## src/rtl/vga_pkg.sv

```systemverilog
// vga_pkg: shared definitions for the VGA capture path and its timing generator.
// Holds the 640x480 timing defaults, the 3-3-2 colour field widths, the lock FSM
// encoding and a saturating counter increment.
package vga_pkg;

    // 640x480 @ 25 MHz timing, positions counted from the sync-rise sample.
    localparam int unsigned DefHTotal  = 800;
    localparam int unsigned DefVTotal  = 525;
    localparam int unsigned DefHStart  = 144;
    localparam int unsigned DefVStart  = 35;
    localparam int unsigned DefHActive = 640;
    localparam int unsigned DefVActive = 480;

    // 3-3-2 colour packing, pixel = {red, green, blue}.
    localparam int unsigned RedW   = 3;
    localparam int unsigned GreenW = 3;
    localparam int unsigned BlueW  = 2;
    localparam int unsigned PixW   = RedW + GreenW + BlueW;

    // Position counter width; counters saturate at all-ones.
    localparam int unsigned CntW = 10;

    typedef enum logic [1:0] {
        StSearch  = 2'd0,
        StMeasure = 2'd1,
        StLocked  = 2'd2
    } lock_state_e;

    function automatic logic [CntW-1:0] sat_inc(input logic [CntW-1:0] c);
        return (c == {CntW{1'b1}}) ? c : c + 1'b1;
    endfunction

endpackage

```

## src/rtl/vga_capture_if.sv

```systemverilog
// vga_capture_if: video-in and captured-pixel-out bundle.
//   master: video source / pixel consumer (drives hsync, vsync, red, green, blue)
//   slave : vga_capture (drives pix_valid, pix_x, pix_y, pix_data, frame_start,
//           locked, sync_err)
interface vga_capture_if;
    import vga_pkg::*;

    logic              hsync;
    logic              vsync;
    logic [RedW-1:0]   red;
    logic [GreenW-1:0] green;
    logic [BlueW-1:0]  blue;

    logic              pix_valid;
    logic [CntW-1:0]   pix_x;
    logic [CntW-1:0]   pix_y;
    logic [PixW-1:0]   pix_data;
    logic              frame_start;
    logic              locked;
    logic              sync_err;

    modport master (
        output hsync, vsync, red, green, blue,
        input  pix_valid, pix_x, pix_y, pix_data, frame_start, locked, sync_err
    );

    modport slave (
        input  hsync, vsync, red, green, blue,
        output pix_valid, pix_x, pix_y, pix_data, frame_start, locked, sync_err
    );

endinterface

```

## src/rtl/vga_sync_counter.sv

```systemverilog
// vga_sync_counter: recovers raster position from registered, polarity-normalised syncs.
//   clk_i, rst_ni : pixel clock, async active-low reset
//   hs_i, vs_i    : registered syncs, 1 = asserted
//   hcount_o      : position of the current sample in its line (0 at hsync rise)
//   vcount_o      : line number (0 on the first hsync rise at/after a vsync rise)
//   frame_o       : hsync rise that starts a new frame (qualified vsync rise)
//   h_err_o       : line length violation on this sample
//   v_err_o       : frame length violation on this sample
module vga_sync_counter
    import vga_pkg::*;
#(
    parameter int unsigned H_TOTAL = DefHTotal,
    parameter int unsigned V_TOTAL = DefVTotal
) (
    input  logic            clk_i,
    input  logic            rst_ni,
    input  logic            hs_i,
    input  logic            vs_i,
    output logic [CntW-1:0] hcount_o,
    output logic [CntW-1:0] vcount_o,
    output logic            frame_o,
    output logic            h_err_o,
    output logic            v_err_o
);

    localparam logic [CntW-1:0] HLast = CntW'(H_TOTAL - 1);
    localparam logic [CntW-1:0] HTot  = CntW'(H_TOTAL);
    localparam logic [CntW-1:0] VLast = CntW'(V_TOTAL - 1);
    localparam logic [CntW-1:0] VTot  = CntW'(V_TOTAL);

    logic            hs_prev_q, vs_prev_q;
    logic            vs_pend_q, vs_pend_d;
    logic [CntW-1:0] h_q, v_q;
    logic            hs_rise, vs_rise;

    // Counts are combinational on the current sample; h_q/v_q hold the previous one.
    always_comb begin
        hs_rise   = hs_i & ~hs_prev_q;
        vs_rise   = vs_i & ~vs_prev_q;
        frame_o   = hs_rise & (vs_rise | vs_pend_q);
        // A vsync rise waits for the next hsync rise unless both coincide.
        vs_pend_d = hs_rise ? 1'b0 : (vs_pend_q | vs_rise);
        hcount_o  = hs_rise ? '0 : sat_inc(h_q);
        if (frame_o) begin
            vcount_o = '0;
        end else if (hs_rise) begin
            vcount_o = sat_inc(v_q);
        end else begin
            vcount_o = v_q;
        end
        h_err_o = (hs_rise && h_q != HLast) || (!hs_rise && hcount_o == HTot);
        // Overlong frame flagged once, on the rise that would start line V_TOTAL.
        v_err_o = (frame_o && v_q != VLast) || (hs_rise && !frame_o && vcount_o == VTot);
    end

    always_ff @(posedge clk_i or negedge rst_ni) begin
        if (!rst_ni) begin
            hs_prev_q <= 1'b0;
            vs_prev_q <= 1'b0;
            vs_pend_q <= 1'b0;
            h_q       <= '0;
            v_q       <= '0;
        end else begin
            hs_prev_q <= hs_i;
            vs_prev_q <= vs_i;
            vs_pend_q <= vs_pend_d;
            h_q       <= hcount_o;
            v_q       <= vcount_o;
        end
    end

endmodule

```

## src/rtl/vga_capture.sv

```systemverilog
// vga_capture: pixel-clock VGA receiver with timing lock and pixel output.
//   clk25MHz : pixel clock, rising edge
//   rst      : async active-low reset
//   vid      : slave side of vga_capture_if (syncs + RGB in, captured pixels out)
// Pipeline: input register -> position/lock logic -> output register (2 clocks).
module vga_capture
    import vga_pkg::*;
#(
    parameter int unsigned H_TOTAL  = DefHTotal,
    parameter int unsigned V_TOTAL  = DefVTotal,
    parameter int unsigned H_START  = DefHStart,
    parameter int unsigned V_START  = DefVStart,
    parameter int unsigned H_ACTIVE = DefHActive,
    parameter int unsigned V_ACTIVE = DefVActive,
    parameter bit          SYNC_POL = 1'b1
) (
    input  logic          clk25MHz,
    input  logic          rst,
    vga_capture_if.slave  vid
);

    localparam logic [CntW-1:0] HStart = CntW'(H_START);
    localparam logic [CntW-1:0] VStart = CntW'(V_START);
    localparam logic [CntW-1:0] HEnd   = CntW'(H_START + H_ACTIVE);
    localparam logic [CntW-1:0] VEnd   = CntW'(V_START + V_ACTIVE);

    // Input register
    logic            hs_q, vs_q;
    logic [PixW-1:0] rgb_q;

    always_ff @(posedge clk25MHz or negedge rst) begin
        if (!rst) begin
            hs_q  <= 1'b0;
            vs_q  <= 1'b0;
            rgb_q <= '0;
        end else begin
            hs_q  <= (vid.hsync == SYNC_POL);
            vs_q  <= (vid.vsync == SYNC_POL);
            rgb_q <= {vid.red, vid.green, vid.blue};
        end
    end

    logic [CntW-1:0] hcount, vcount;
    logic            frame, h_err, v_err, viol;

    vga_sync_counter #(
        .H_TOTAL (H_TOTAL),
        .V_TOTAL (V_TOTAL)
    ) u_sync_counter (
        .clk_i    (clk25MHz),
        .rst_ni   (rst),
        .hs_i     (hs_q),
        .vs_i     (vs_q),
        .hcount_o (hcount),
        .vcount_o (vcount),
        .frame_o  (frame),
        .h_err_o  (h_err),
        .v_err_o  (v_err)
    );

    // Lock FSM; err_q remembers a violation seen during the current MEASURE frame.
    lock_state_e state_q, state_d;
    logic        err_q, err_d;

    always_comb begin
        viol    = h_err | v_err;
        state_d = state_q;
        err_d   = err_q;
        unique case (state_q)
            StSearch: begin
                if (frame) begin
                    state_d = StMeasure;
                    err_d   = 1'b0;
                end
            end
            StMeasure: begin
                if (frame) begin
                    if (!err_q && !viol) begin
                        state_d = StLocked;
                    end
                    err_d = 1'b0;
                end else if (viol) begin
                    err_d = 1'b1;
                end
            end
            StLocked: begin
                if (viol) begin
                    state_d = StSearch;
                end
            end
            default: state_d = StSearch;
        endcase
    end

    // Output register
    logic            pix_valid_q, pix_valid_d;
    logic [CntW-1:0] pix_x_q, pix_x_d, pix_y_q, pix_y_d;
    logic [PixW-1:0] pix_data_q, pix_data_d;
    logic            frame_start_q, frame_start_d;
    logic            locked_q, locked_d;
    logic            sync_err_q, sync_err_d;
    logic            active;

    always_comb begin
        active = (hcount >= HStart) && (hcount < HEnd) &&
                 (vcount >= VStart) && (vcount < VEnd);
        pix_valid_d   = (state_q == StLocked) && !viol && active;
        frame_start_d = pix_valid_d && (hcount == HStart) && (vcount == VStart);
        locked_d      = (state_d == StLocked);
        sync_err_d    = (state_q == StLocked) && viol;
        pix_x_d       = pix_valid_d ? hcount - HStart : pix_x_q;
        pix_y_d       = pix_valid_d ? vcount - VStart : pix_y_q;
        pix_data_d    = pix_valid_d ? rgb_q : pix_data_q;
    end

    always_ff @(posedge clk25MHz or negedge rst) begin
        if (!rst) begin
            state_q       <= StSearch;
            err_q         <= 1'b0;
            pix_valid_q   <= 1'b0;
            pix_x_q       <= '0;
            pix_y_q       <= '0;
            pix_data_q    <= '0;
            frame_start_q <= 1'b0;
            locked_q      <= 1'b0;
            sync_err_q    <= 1'b0;
        end else begin
            state_q       <= state_d;
            err_q         <= err_d;
            pix_valid_q   <= pix_valid_d;
            pix_x_q       <= pix_x_d;
            pix_y_q       <= pix_y_d;
            pix_data_q    <= pix_data_d;
            frame_start_q <= frame_start_d;
            locked_q      <= locked_d;
            sync_err_q    <= sync_err_d;
        end
    end

    assign vid.pix_valid   = pix_valid_q;
    assign vid.pix_x       = pix_x_q;
    assign vid.pix_y       = pix_y_q;
    assign vid.pix_data    = pix_data_q;
    assign vid.frame_start = frame_start_q;
    assign vid.locked      = locked_q;
    assign vid.sync_err    = sync_err_q;

endmodule

```

## src/flat_wrapper.sv

```systemverilog
// flat-port wrapper written by rule: the top's interface ports become plain ports
module vga_capture_flat import vga_pkg::*;
#(
    parameter int unsigned H_TOTAL  = DefHTotal,
    parameter int unsigned V_TOTAL  = DefVTotal,
    parameter int unsigned H_START  = DefHStart,
    parameter int unsigned V_START  = DefVStart,
    parameter int unsigned H_ACTIVE = DefHActive,
    parameter int unsigned V_ACTIVE = DefVActive,
    parameter bit          SYNC_POL = 1'b1
)
  (clk25MHz, rst, vid_hsync, vid_vsync, vid_red, vid_green, vid_blue, vid_pix_valid, vid_pix_x, vid_pix_y, vid_pix_data, vid_frame_start, vid_locked, vid_sync_err);
  vga_capture_if vid_i ();
  input  logic clk25MHz;
  input  logic rst;
  input wire logic [$bits(vid_i.hsync)-1:0] vid_hsync;
  input wire logic [$bits(vid_i.vsync)-1:0] vid_vsync;
  input wire logic [$bits(vid_i.red)-1:0] vid_red;
  input wire logic [$bits(vid_i.green)-1:0] vid_green;
  input wire logic [$bits(vid_i.blue)-1:0] vid_blue;
  output wire logic [$bits(vid_i.pix_valid)-1:0] vid_pix_valid;
  output wire logic [$bits(vid_i.pix_x)-1:0] vid_pix_x;
  output wire logic [$bits(vid_i.pix_y)-1:0] vid_pix_y;
  output wire logic [$bits(vid_i.pix_data)-1:0] vid_pix_data;
  output wire logic [$bits(vid_i.frame_start)-1:0] vid_frame_start;
  output wire logic [$bits(vid_i.locked)-1:0] vid_locked;
  output wire logic [$bits(vid_i.sync_err)-1:0] vid_sync_err;
  assign vid_i.hsync = vid_hsync;
  assign vid_i.vsync = vid_vsync;
  assign vid_i.red = vid_red;
  assign vid_i.green = vid_green;
  assign vid_i.blue = vid_blue;
  assign vid_pix_valid = vid_i.pix_valid;
  assign vid_pix_x = vid_i.pix_x;
  assign vid_pix_y = vid_i.pix_y;
  assign vid_pix_data = vid_i.pix_data;
  assign vid_frame_start = vid_i.frame_start;
  assign vid_locked = vid_i.locked;
  assign vid_sync_err = vid_i.sync_err;
  vga_capture #(.H_TOTAL(H_TOTAL), .V_TOTAL(V_TOTAL), .H_START(H_START), .V_START(V_START), .H_ACTIVE(H_ACTIVE), .V_ACTIVE(V_ACTIVE), .SYNC_POL(SYNC_POL)) u_core (.clk25MHz(clk25MHz), .rst(rst), .vid(vid_i));
endmodule
```

## config.mk

```make
export PLATFORM = asap7
export DESIGN_NAME = vga_capture_flat
export DESIGN_NICKNAME = d
export VERILOG_FILES = /design/src/rtl/vga_pkg.sv /design/src/rtl/vga_capture_if.sv /design/src/rtl/vga_sync_counter.sv /design/src/rtl/vga_capture.sv /design/src/flat_wrapper.sv
export SDC_FILE = /design/constraint.sdc
export NUM_CORES = 1
export LEC_CHECK = 0
export ABC_AREA = 1
export BUFFER_PORTS_ARGS = -buffer_cell BUFx2_ASAP7_75t_R
export CAP_MARGIN = 10
export CORE_ASPECT_RATIO = 0.9
export CORE_UTILIZATION = 54
export CORNER = TC
export DETAILED_ROUTE_END_ITERATION = 8
export GPL_TIMING_DRIVEN = 0
export PLACE_DENSITY = 0.89
export SLEW_MARGIN = 20
export SYNTH_ARGS = -nofsm -noshare
export SYNTH_HDL_FRONTEND = slang
export SYNTH_SLANG_ARGS = --single-unit
```

## constraint.sdc

```tcl
# times in ps, capacitances in fF
create_clock -name clk25MHz -period 362 [get_ports clk25MHz]
set_input_delay 72.4 -clock clk25MHz [delete_from_list [all_inputs] [get_ports clk25MHz]]
set_output_delay 72.4 -clock clk25MHz [all_outputs]
set_load 10 [all_outputs]
```

==> impl_metrics.toml, run 1 <==
[die]
die_h_um = 11.89
start_util_pct = 55.10
die_area_um2 = 154.5
die_x_um = 12.99
ios = 44
core_um2 = 106.6
rows = 36

[logic_synthesis]
synth-main-ff-cell = "DFFASRHQNx1"
ys_types = 37
avgSynthCellArea_um2 = 0.1425
seq_area_frac_synth_pct = 43.26
netlist_area_um2 = 58.71
ys_seq_elements = 67
synthCells = 412
async_reset_ff_share_pct = 100.0
yosys_warnings = 1

[route]
drc = 0
wl_m2_um = 382
drtPass1Iterations = 4
routed_wl_um = 1237
route.m3.wl_um = 690
ant_nets = 0
vias = 4237
wl_per_cell_um = 1.846
drt_first_iter_violations = 76
via_per_inst = 6.324
wl_m4_um = 134

[critical_path]
cp_cell_sequence = "NOR2x1 > NAND2x2 > NOR3x1 > AOI21x1 > NOR2x1 > INVx1 > AOI21x1 > OAI21x1 > INVx1 > OAI21x1 > NOR2x1 > NAND2x2 > BUFx6f > AND2x4"
r2r_slack_ps = -46
rr_endpoint = "u_core.vid.pix_y[9]"
setup.worst_path.start_class = "flop"
r2r_cells = 14
r2r-start = "u_core.u_sync_counter.h_q[5]"
required_ps = 408
cp_max_fo = 6
crit_end = "u_core.vid.pix_y[9]"
worst-setup-path-type = "reg2reg"
slowest_delay_ps = 80
crit_top_cell = "NOR2x1"
end_kind = "flop"
arrival_ps = 454
cpMaxStageDelayCell = "DFFASRHQNx1"
crit_start = "u_core.u_sync_counter.h_q[5]"

[pwr]
clkPwrFrac_pct = 30.6
p_sw_mw = 0.2128
p_int_mw = 0.3088
powerDensity_nw_per_um2 = 6907
sw_frac_of_total_pct = 40.79
seq_power_share_pct = 32.9
vdd_ir_drop_max_uv = 3642
leakage_nw = 69.02
power_mw = 0.5216
p_comb_share_pct = 36.5

[timing]
slew_viol_final = 0
worst_pin_slew_ps = 195.1
rsz0062_at_grt = "true"
finalClockSkew_ps = 4.079
whs_ps = 6.654
finalSetupViolCount = 33
post-route-period-util_pct = 112.7
hold_viol_final = 0
slew_headroom_pct = 39.02
max_freq_mhz = 2452
layout_min_cycle_time_ps = 407.9
timing.final.ws_setup_ps = -45.88
fin_setup_tns_ps = -1294

[clocking]
cts_buffers = 9
htreeDepth = 3
cts_sinks = 67
clock_tree.buffer_depth = 2
worstSkewPairLatency_ps = 63
cts.clk_slew.worst_paths_ps = 24
cts_hold_buf = 0
clock_tree.root_cell = "BUFx4"
cts_tree = "done"

[global_routing]
grt_use_total_pct = 10.12
gr-total-overflow = 0
grt_max_degree = 68
grt_pass1_vias = 4079
grt_pass1_wl_um = 1956

[run_status]
violations = "setup timing"
outcome = "finished with violations"

[run]
cap_violations = 0

[cells_and_area]
final_common_cell = "INVx1"
synthToLayoutAreaGrowth_pct = 28.63
diodes = 0
post-route-util_pct = 70.88
final_cells = 670
layout_common_cells = "INVx1 (81), OAI21x1 (80), DFFASRHQNx1 (67), TIEHIx1 (67), BUFx3 (54)"
nets = 605
fillers = 419
drive_gt1_share_pct = 34.78
finish.instance_area_um2 = 75.52

[placed_design]
dp.cells = 593
dp_hpwl_um = 788.6
pre_cts_slack_ps = -88.74
post_dp_cell_area_um2 = 66.98
place_congestion = 0.5732
io_buffers = 43

[hold_path]
hp-class = "in2reg"
[synth_stat cells, types with 2 or more instances]
cell type	count	area, µm²
BUFx6f	3	0.4374
NAND3x1	2	0.3208
BUFx12f	4	1.050
AND2x4	3	0.4374
NOR3x1	6	0.9623
AOI21x1	17	1.983
XNOR2x2	2	0.3208
XOR2x2	10	1.604
AO21x1	7	0.6124
NAND2x1	27	2.362
OR4x2	2	0.2333
NAND2x2	10	1.458
INVx2	6	0.3499
OAI21x1	80	9.331
BUFx4f	3	0.3499
AND2x2	3	0.2624
OR3x1	4	0.3499
NOR2x1	35	3.062
OA21x2	6	0.6124
DFFASRHQNx1	67	25.40
AND4x1	2	0.2041
INVx1	86	3.762
NOR2x2	7	1.021
AND3x1	7	0.6124
[metal layers]
metal | GRT usage, % | vias up | part of all wire [%]
M7 | 0 | - | 0
M6 | 0 | 0 | 0
M5 | 2.512 | 0 | 2.4
M4 | 2.638 | 35 | 11
M3 | 23.05 | 316 | 56
M2 | 20.82 | 2310 | 31
M1 | - | 1576 | -
[flip-flops by register name, indices dropped and copies added, names as in the netlist, 8 cells and up]
signal                     count
u_core.u_sync_counter.h_q     10
u_core.u_sync_counter.v_q     10
u_core.vid.pix_x              10
u_core.vid.pix_y              10
u_core.rgb_q                   8
u_core.vid.pix_data            8
[power groups by stage]
| stage | combinational, mW | clock [mW] | sequential (mW) |
|---|---|---|---|
| after CTS | 0.176 | 0.159 | 0.171 |
| after global routing | 0.197 | 0.167 | 0.172 |
| after global placement | 0.151 | 0 | 0.178 |
| final | 0.190 | 0.160 | 0.171 |
| after detailed placement | 0.153 | 0 | 0.178 |
| after floorplan | 0.134 | 0 | 0.176 |
[cell families after synthesis]
group / share of synthesized area [%]
xor+xnor: 3.278
flops: 43.26
other cells: 0.07450
buf+inv: 10.55
compound gates: 21.90
simple gates: 20.93
[worst min path at each step]
stage                          startpoint                     end  slack (ps)  depth (start not counted)
after floorplan           u_core.rgb_q[0]  u_core.vid.pix_data[0]          51                          1
after global placement    u_core.rgb_q[4]  u_core.vid.pix_data[4]          51                          1
after detailed placement  u_core.rgb_q[1]  u_core.vid.pix_data[1]          52                          1
after CTS                      vid_red[1]         u_core.rgb_q[6]           7                          1
after global routing          vid_blue[1]         u_core.rgb_q[1]           3                          1
final                          vid_red[1]         u_core.rgb_q[6]           7                          1
[critical path, delay by kind of cell, from the launching register on]
kind | cells | cell delay, ps
buffers and inverters | 3 | 59
DFF | 1 | 80
and+or+nand+nor | 7 | 170
AOI/OAI and AO/OA | 4 | 78
[layout make-up]
| cell class | count | area (µm²) | share of cell area, % |
|---|---|---|---|
| Timing Repair Buffer | 105 | 9.127 | 12.08 |
| Clock buffer | 11 | 1.327 | 1.757 |
| Clock inverter | 5 | 0.4082 | 0.5405 |
| Tap cell | 72 | 2.100 | 2.780 |
| Sequential cell | 67 | 25.40 | 33.63 |
| Multi-Input combinational cell | 239 | 28.12 | 37.24 |
| Tie cell | 67 | 2.931 | 3.880 |
| Inverter | 94 | 4.389 | 5.811 |
| Buffer | 10 | 1.720 | 2.278 |
[timing repair]
action,4_1_cts,5_1_grt
gates cloned,3,1
pin swaps,30,35
gates resized for setup,24,12
setup buffers,48,11
endpoints found under the setup margin,34,33
hold endpoints to repair,0,0
Note: power is estimated with default switching activity, not from simulation.
==> run 2: changes to the inputs <==
--- a/config.mk
+++ b/config.mk
@@ -9,6 +9,7 @@
 export BUFFER_PORTS_ARGS = -buffer_cell BUFx2_ASAP7_75t_R
 export CAP_MARGIN = 10
 export CORE_ASPECT_RATIO = 0.9
+export CORE_MARGIN = 1.2
 export CORE_UTILIZATION = 54
 export CORNER = TC
 export DETAILED_ROUTE_END_ITERATION = 8
==> run 2 against run 1 <==
Against the previous run:
- the flow still finishes with violations (setup timing)
- sequential cell count unchanged
- utilization grew 0.53 points
- critical path depth is 2 higher
- die area increased by 6.5%
- worst hold slack worse by 2.1 ps
- cell area increased by 0.25%
- clock power decreased by 4%
- clock skew is 1.2 ps higher
- global-route usage down 1.1 points
- critical endpoint is now u_core.vid.pix_y[0]
- largest power group unchanged
==> impl_metrics.toml, run 2 (synthesized netlist as in run 1, its figures left out) <==
[die]
core_um2 = 106.0
start_util_pct = 55.38
ios = 44
die_h_um = 12.29
die_x_um = 13.39
die_area_um2 = 164.6
rows = 36

[critical_path]
arrival_ps = 462
setup.worst_path.start_class = "flop"
slowest_delay_ps = 78
worst-setup-path-type = "reg2reg"
required_ps = 407
cpMaxStageDelayCell = "DFFASRHQNx1"
cp_max_fo = 10
end_kind = "flop"
cp_cell_sequence = "NOR2x1 > NAND2x1 > BUFx3 > NOR3x1 > AOI21x1 > NOR2x1 > INVx1 > AOI21x1 > OAI21x1 > BUFx3 > AOI21x1 > NAND2x2 > BUFx6f > BUFx12f > OAI21x1 > OAI21x1"
r2r_cells = 16

[timing]
post-route-period-util_pct = 115.2
max_freq_mhz = 2398
finalSetupViolCount = 33
layout_min_cycle_time_ps = 417.0
slew_viol_final = 0
worst_pin_slew_ps = 223.7
hold_viol_final = 0
whs_ps = 4.539
slew_headroom_pct = 30.09
timing.final.ws_setup_ps = -55.01
rsz0062_at_grt = "true"
fin_setup_tns_ps = -1449
finalClockSkew_ps = 5.285

[placed_design]
place_congestion = 0.5639
dp.cells = 593
io_buffers = 43
pre_cts_slack_ps = -90.83
dp_hpwl_um = 792
post_dp_cell_area_um2 = 66.98

[pwr]
leakage_nw = 68.67
vdd_ir_drop_max_uv = 3203
power_mw = 0.5150
powerDensity_nw_per_um2 = 6802

[cells_and_area]
finish.instance_area_um2 = 75.71
seqCellArea_um2 = 25.40
post-route-util_pct = 71.41
drive_gt1_share_pct = 33.84
final_cells = 663
final_common_cell = "INVx1"
nets = 598
synthToLayoutAreaGrowth_pct = 28.95
layout_common_cells = "INVx1 (82), OAI21x1 (80), DFFASRHQNx1 (67), TIEHIx1 (67), BUFx3 (46)"
fillers = 407
diodes = 0
multi_input_area_um2 = 27.96

[route]
ant_nets = 0
via_per_inst = 6.407
drt_first_iter_violations = 70
wl_per_cell_um = 1.958
routed_wl_um = 1298
drc = 0
vias = 4248
drtPass1Iterations = 4

[global_routing]
m4_usage_pct = 2.309
grt_pass1_wl_um = 1936
grt_util_m2_pct = 18.89
grtUsagem3_pct = 20.14
grt_pass1_vias = 3998
grt_max_degree = 68
grt-busiest-layer = "M3"
grt_use_total_pct = 9.065
gr-total-overflow = 0

[clocking]
clock_tree.root_cell = "BUFx4"
cts_tree = "done"
cts_sinks = 67
worstSkewPairLatency_ps = 65
cts_buffers = 9
cts.clk_slew.worst_paths_ps = 26
clock_tree.buffer_depth = 2
cts_hold_buf = 0
htreeDepth = 3

[run_status]
violations = "setup timing"
outcome = "finished with violations"

[run]
cap_violations = 0

[hold_path]
whs_path_depth = 1
hp-class = "in2reg"
## run 2: final timing paths
check	from	slack, ps	endpoint
setup / recovery	u_core.u_sync_counter.h_q[5]	-55	u_core.vid.pix_y[0]
hold / removal	vid_blue[1]	5	u_core.rgb_q[1]
setup reg to reg	u_core.u_sync_counter.h_q[5]	-55	u_core.vid.pix_y[0]
hold reg to reg	u_core.rgb_q[6]	49	u_core.vid.pix_data[6]
max in group asynchronous	rst	270	u_core.u_sync_counter.v_q[5]
min in group asynchronous	rst	29	u_core.u_sync_counter.vs_prev_q
## run 2: routing by layer
layer  up-vias  wire [µm]
M1        1562          -
M5           0         38
M4          49        148
M2        2310        388
M3         327        723
M6           0          0
M7           -          0
## run 2: worst max-delay path, delay by kind of cell, from the launching register on
family	cells	cell delay, ps
and+or+nand+nor	5	106
DFF	1	78
AOI/OAI and AO/OA	6	102
buffers and inverters	5	104
## run 2: where the power goes
part	total (mW)	internal, mW	switching, mW	leakage (nW)
Sequential	0.172	0.158	0.0136	10.2
Clock	0.154	0.0570	0.0974	1.94
Combinational	0.189	0.0740	0.115	56.6
## run 2: what timing repair did
action,4_1_cts,5_1_grt
gates cloned,1,2
setup endpoints to repair,33,33
setup buffers,36,15
hold endpoints to repair,0,0
resized for setup,19,13
pin swaps,29,8
## run 2: area by class of cell
cell class / count / area share [%]
Inverter: 94 / 5.796
Multi-Input combinational cell: 239 / 36.93
Tap cell: 72 / 2.773
Sequential cell: 67 / 33.55
Tie cell: 67 / 3.871
Clock inverter: 7 / 1.772
Clock buffer: 9 / 1.213
Buffer: 11 / 2.773
Timing Repair Buffer: 97 / 11.32
==> run 3: changes to the inputs <==
--- a/config.mk
+++ b/config.mk
@@ -18,4 +18,6 @@
 export SLEW_MARGIN = 20
 export SYNTH_ARGS = -nofsm -noshare
 export SYNTH_HDL_FRONTEND = slang
+export SYNTH_HIERARCHICAL = 1
+export SYNTH_MINIMUM_KEEP_SIZE = 0
 export SYNTH_SLANG_ARGS = --single-unit
==> run 3 against run 2 <==
Against the previous run:
- the run still ends with setup timing unresolved
- count of clock-buffer cells in the layout up 2
- via count decreased by 0.97%
- utilization is 0.67 points lower
- clock skew fell by 1.1 ps
- largest cell class unchanged
==> impl_metrics.toml, run 3 <==
[critical_path]
worst-setup-path-type = "reg2reg"
cp_cell_sequence = "INVx2 > NAND2x2 > NOR3x2 > NAND3x1 > AND2x2 > OAI21x1 > AND2x2 > NOR2x1 > NAND3x1 > INVx1 > NAND2x2 > NAND2x2 > BUFx6f > NOR3x2 > NOR2x1"
crit_top_cell = "NAND2x2"
end_kind = "flop"
rr_endpoint = "u_core/vid.pix_x[4]"
required_ps = 407
r2r-start = "u_core/hs_q"
slowest_delay_ps = 60
cpMaxStageDelayCell = "DFFASRHQNx1"
setup.worst_path.start_class = "flop"
r2r_slack_ps = -69
r2r_cells = 15
arrival_ps = 477
cp_max_fo = 7

[route]
wl_per_cell_um = 1.869
drtPass1Iterations = 3
drt_first_iter_violations = 100
via_per_inst = 6.260
ant_nets = 0
routed_wl_um = 1256
drc = 0
vias = 4207

[global_routing]
grt_pass1_wl_um = 1908
grt_max_degree = 68
grt_pass1_vias = 4000
gr-total-overflow = 0
grt_use_total_pct = 8.374

[hold_path]
whs_path_depth = 1
hp-class = "in2reg"
holdPathEnd = "u_core/rgb_q[1]"
hp-start = "vid_blue[1]"

[logic_synthesis]
synthTopCellsByCount = "INVx1 (90), DFFASRHQNx1 (67), NOR2x1 (41), AOI21x1 (40), NOR3x1 (26)"
synth.most_common_cell = "INVx1"
synthCells = 430
synth_top_area_cell = "DFFASRHQNx1"
ys_seq_elements = 67
synth-main-ff-cell = "DFFASRHQNx1"
yosys_warnings = 34
avgSynthCellArea_um2 = 0.1446
synthTopCellsByArea = "DFFASRHQNx1 (41%), AOI21x1 (7.5%), NOR3x1 (6.7%), INVx1 (6.3%), NOR2x1 (5.8%)"
seq_area_frac_synth_pct = 40.85
async_reset_ff_share_pct = 100.0
netlist_area_um2 = 62.17
ys_types = 31
netlist.area_leader.share_pct = 40.85

[clocking]
worstSkewPairLatency_ps = 63
cts_sinks = 67
cts_tree = "done"
htreeDepth = 3
clock_tree.buffer_depth = 2
cts.clk_slew.worst_paths_ps = 24
cts_hold_buf = 0
clock_tree.root_cell = "BUFx4"
cts_buffers = 9

[die]
die_x_um = 13.71
start_util_pct = 55.41
die_area_um2 = 172.5
rows = 37
die_h_um = 12.58
core_um2 = 112.2
ios = 44

[placed_design]
dp.cells = 612
pre_cts_slack_ps = -116.1
io_buffers = 43
place_congestion = 0.5357
dp_hpwl_um = 795.2

[timing]
timing.final.ws_setup_ps = -69.46
max_freq_mhz = 2318
whs_ps = 6.428
hold_viol_final = 0
post-route-period-util_pct = 119.2
rsz0062_at_grt = "true"
layout_min_cycle_time_ps = 431.5
slew_headroom_pct = 33.59
finalClockSkew_ps = 4.195
slew_viol_final = 0
worst_pin_slew_ps = 212.5
finalSetupViolCount = 31

[pwr]
powerDensity_nw_per_um2 = 5969
leakage_nw = 65.39
vdd_ir_drop_max_uv = 2995

[cells_and_area]
final_common_cell = "INVx1"
diodes = 0
nets = 605
synthToLayoutAreaGrowth_pct = 27.67
drive_gt1_share_pct = 35.95
final_cells = 672
layout_common_cells = "INVx1 (85), DFFASRHQNx1 (67), TIEHIx1 (67)"

[run_status]
violations = "setup timing"
outcome = "finished with violations"

[run]
cap_violations = 0
[run 3: report_power, final]
| group | total, mW | switching, mW | internal (mW) |
|---|---|---|---|
| Combinational | 0.154 | 0.0889 | 0.0651 |
| Clock | 0.151 | 0.0853 | 0.0659 |
| Sequential | 0.169 | 0.0111 | 0.157 |
| Total | 0.474 | 0.185 | 0.288 |
[run 3: worst max path at each step]
| stage | start | slack, ps | end |
|---|---|---|---|
| floorplan | u_core/u_sync_counter/v_q[1] | -70 | u_core/vid.pix_y[6] |
| global placement | u_core/u_sync_counter/v_q[5] | -105 | u_core/vid.pix_y[3] |
| detailed placement | u_core/u_sync_counter/v_q[1] | -116 | u_core/vid.pix_y[1] |
| CTS | u_core/u_sync_counter/hs_prev_q | -68 | u_core/vid.pix_y[5] |
| global route | u_core/u_sync_counter/v_q[3] | -84 | u_core/vid.pix_x[4] |
| finish | u_core/hs_q | -69 | u_core/vid.pix_x[4] |
[run 3: metrics by stage]
stage | total power, mW | area, µm² | util (%) | setup TNS (ps)
4_1_cts | 0.4607 | 76.49 | 68.17 | -1729
2_1_floorplan | 0.2760 | 65.10 | - | -1898
3_3_place_gp | 0.2901 | 70.39 | 62.73 | -2862
5_1_grt | 0.4869 | 79.37 | 70.74 | -2346
6_report | 0.4738 | 79.37 | 70.74 | -1869
3_5_place_dp | 0.2932 | 70.41 | 62.75 | -3110
[run 3: kinds of logic after synthesis]
family / Yosys count / synth area share, %
other cells: 2 / 0.1407
xor+xnor: 15 / 3.893
simple gates: 164 / 31.47
compound gates: 76 / 13.86
flops: 67 / 40.85
buf+inv: 106 / 9.780
[run 3: repair_timing]
item                                    CTS  global route
pin swaps                                16            52
endpoints found under the setup margin   33            33
cloned                                    3             1
resized for setup                        31            23
setup buffers                            31            12
[run 3: cell type report]
type	count	area, µm²
tie	67	2.931
timing repair buffer	89	8.106
clock buffer	11	1.196
sequential	67	25.40
buffer	10	1.750
fill	467	32.83
clock inverter	5	0.4374
inverter	94	4.287
tap	74	2.158
multi-input combinational	255	33.11
[run 3: critical path: cells and delay by family, from the launching register on]
kind / cells / cell delay [ps]
flip-flops: 1 / 60
AND/OR/NAND/NOR: 11 / 262
AO/OA/AOI/OAI: 1 / 12
buffers and inverters: 3 / 70
[run 3: routing by layer]
layer / track usage (%) / wire (µm)
M2: 17.67 / 408
M3: 18.34 / 693
M4: 2.137 / 119
M5: 2.503 / 35
M6: 0 / 0
M7: 0 / 0
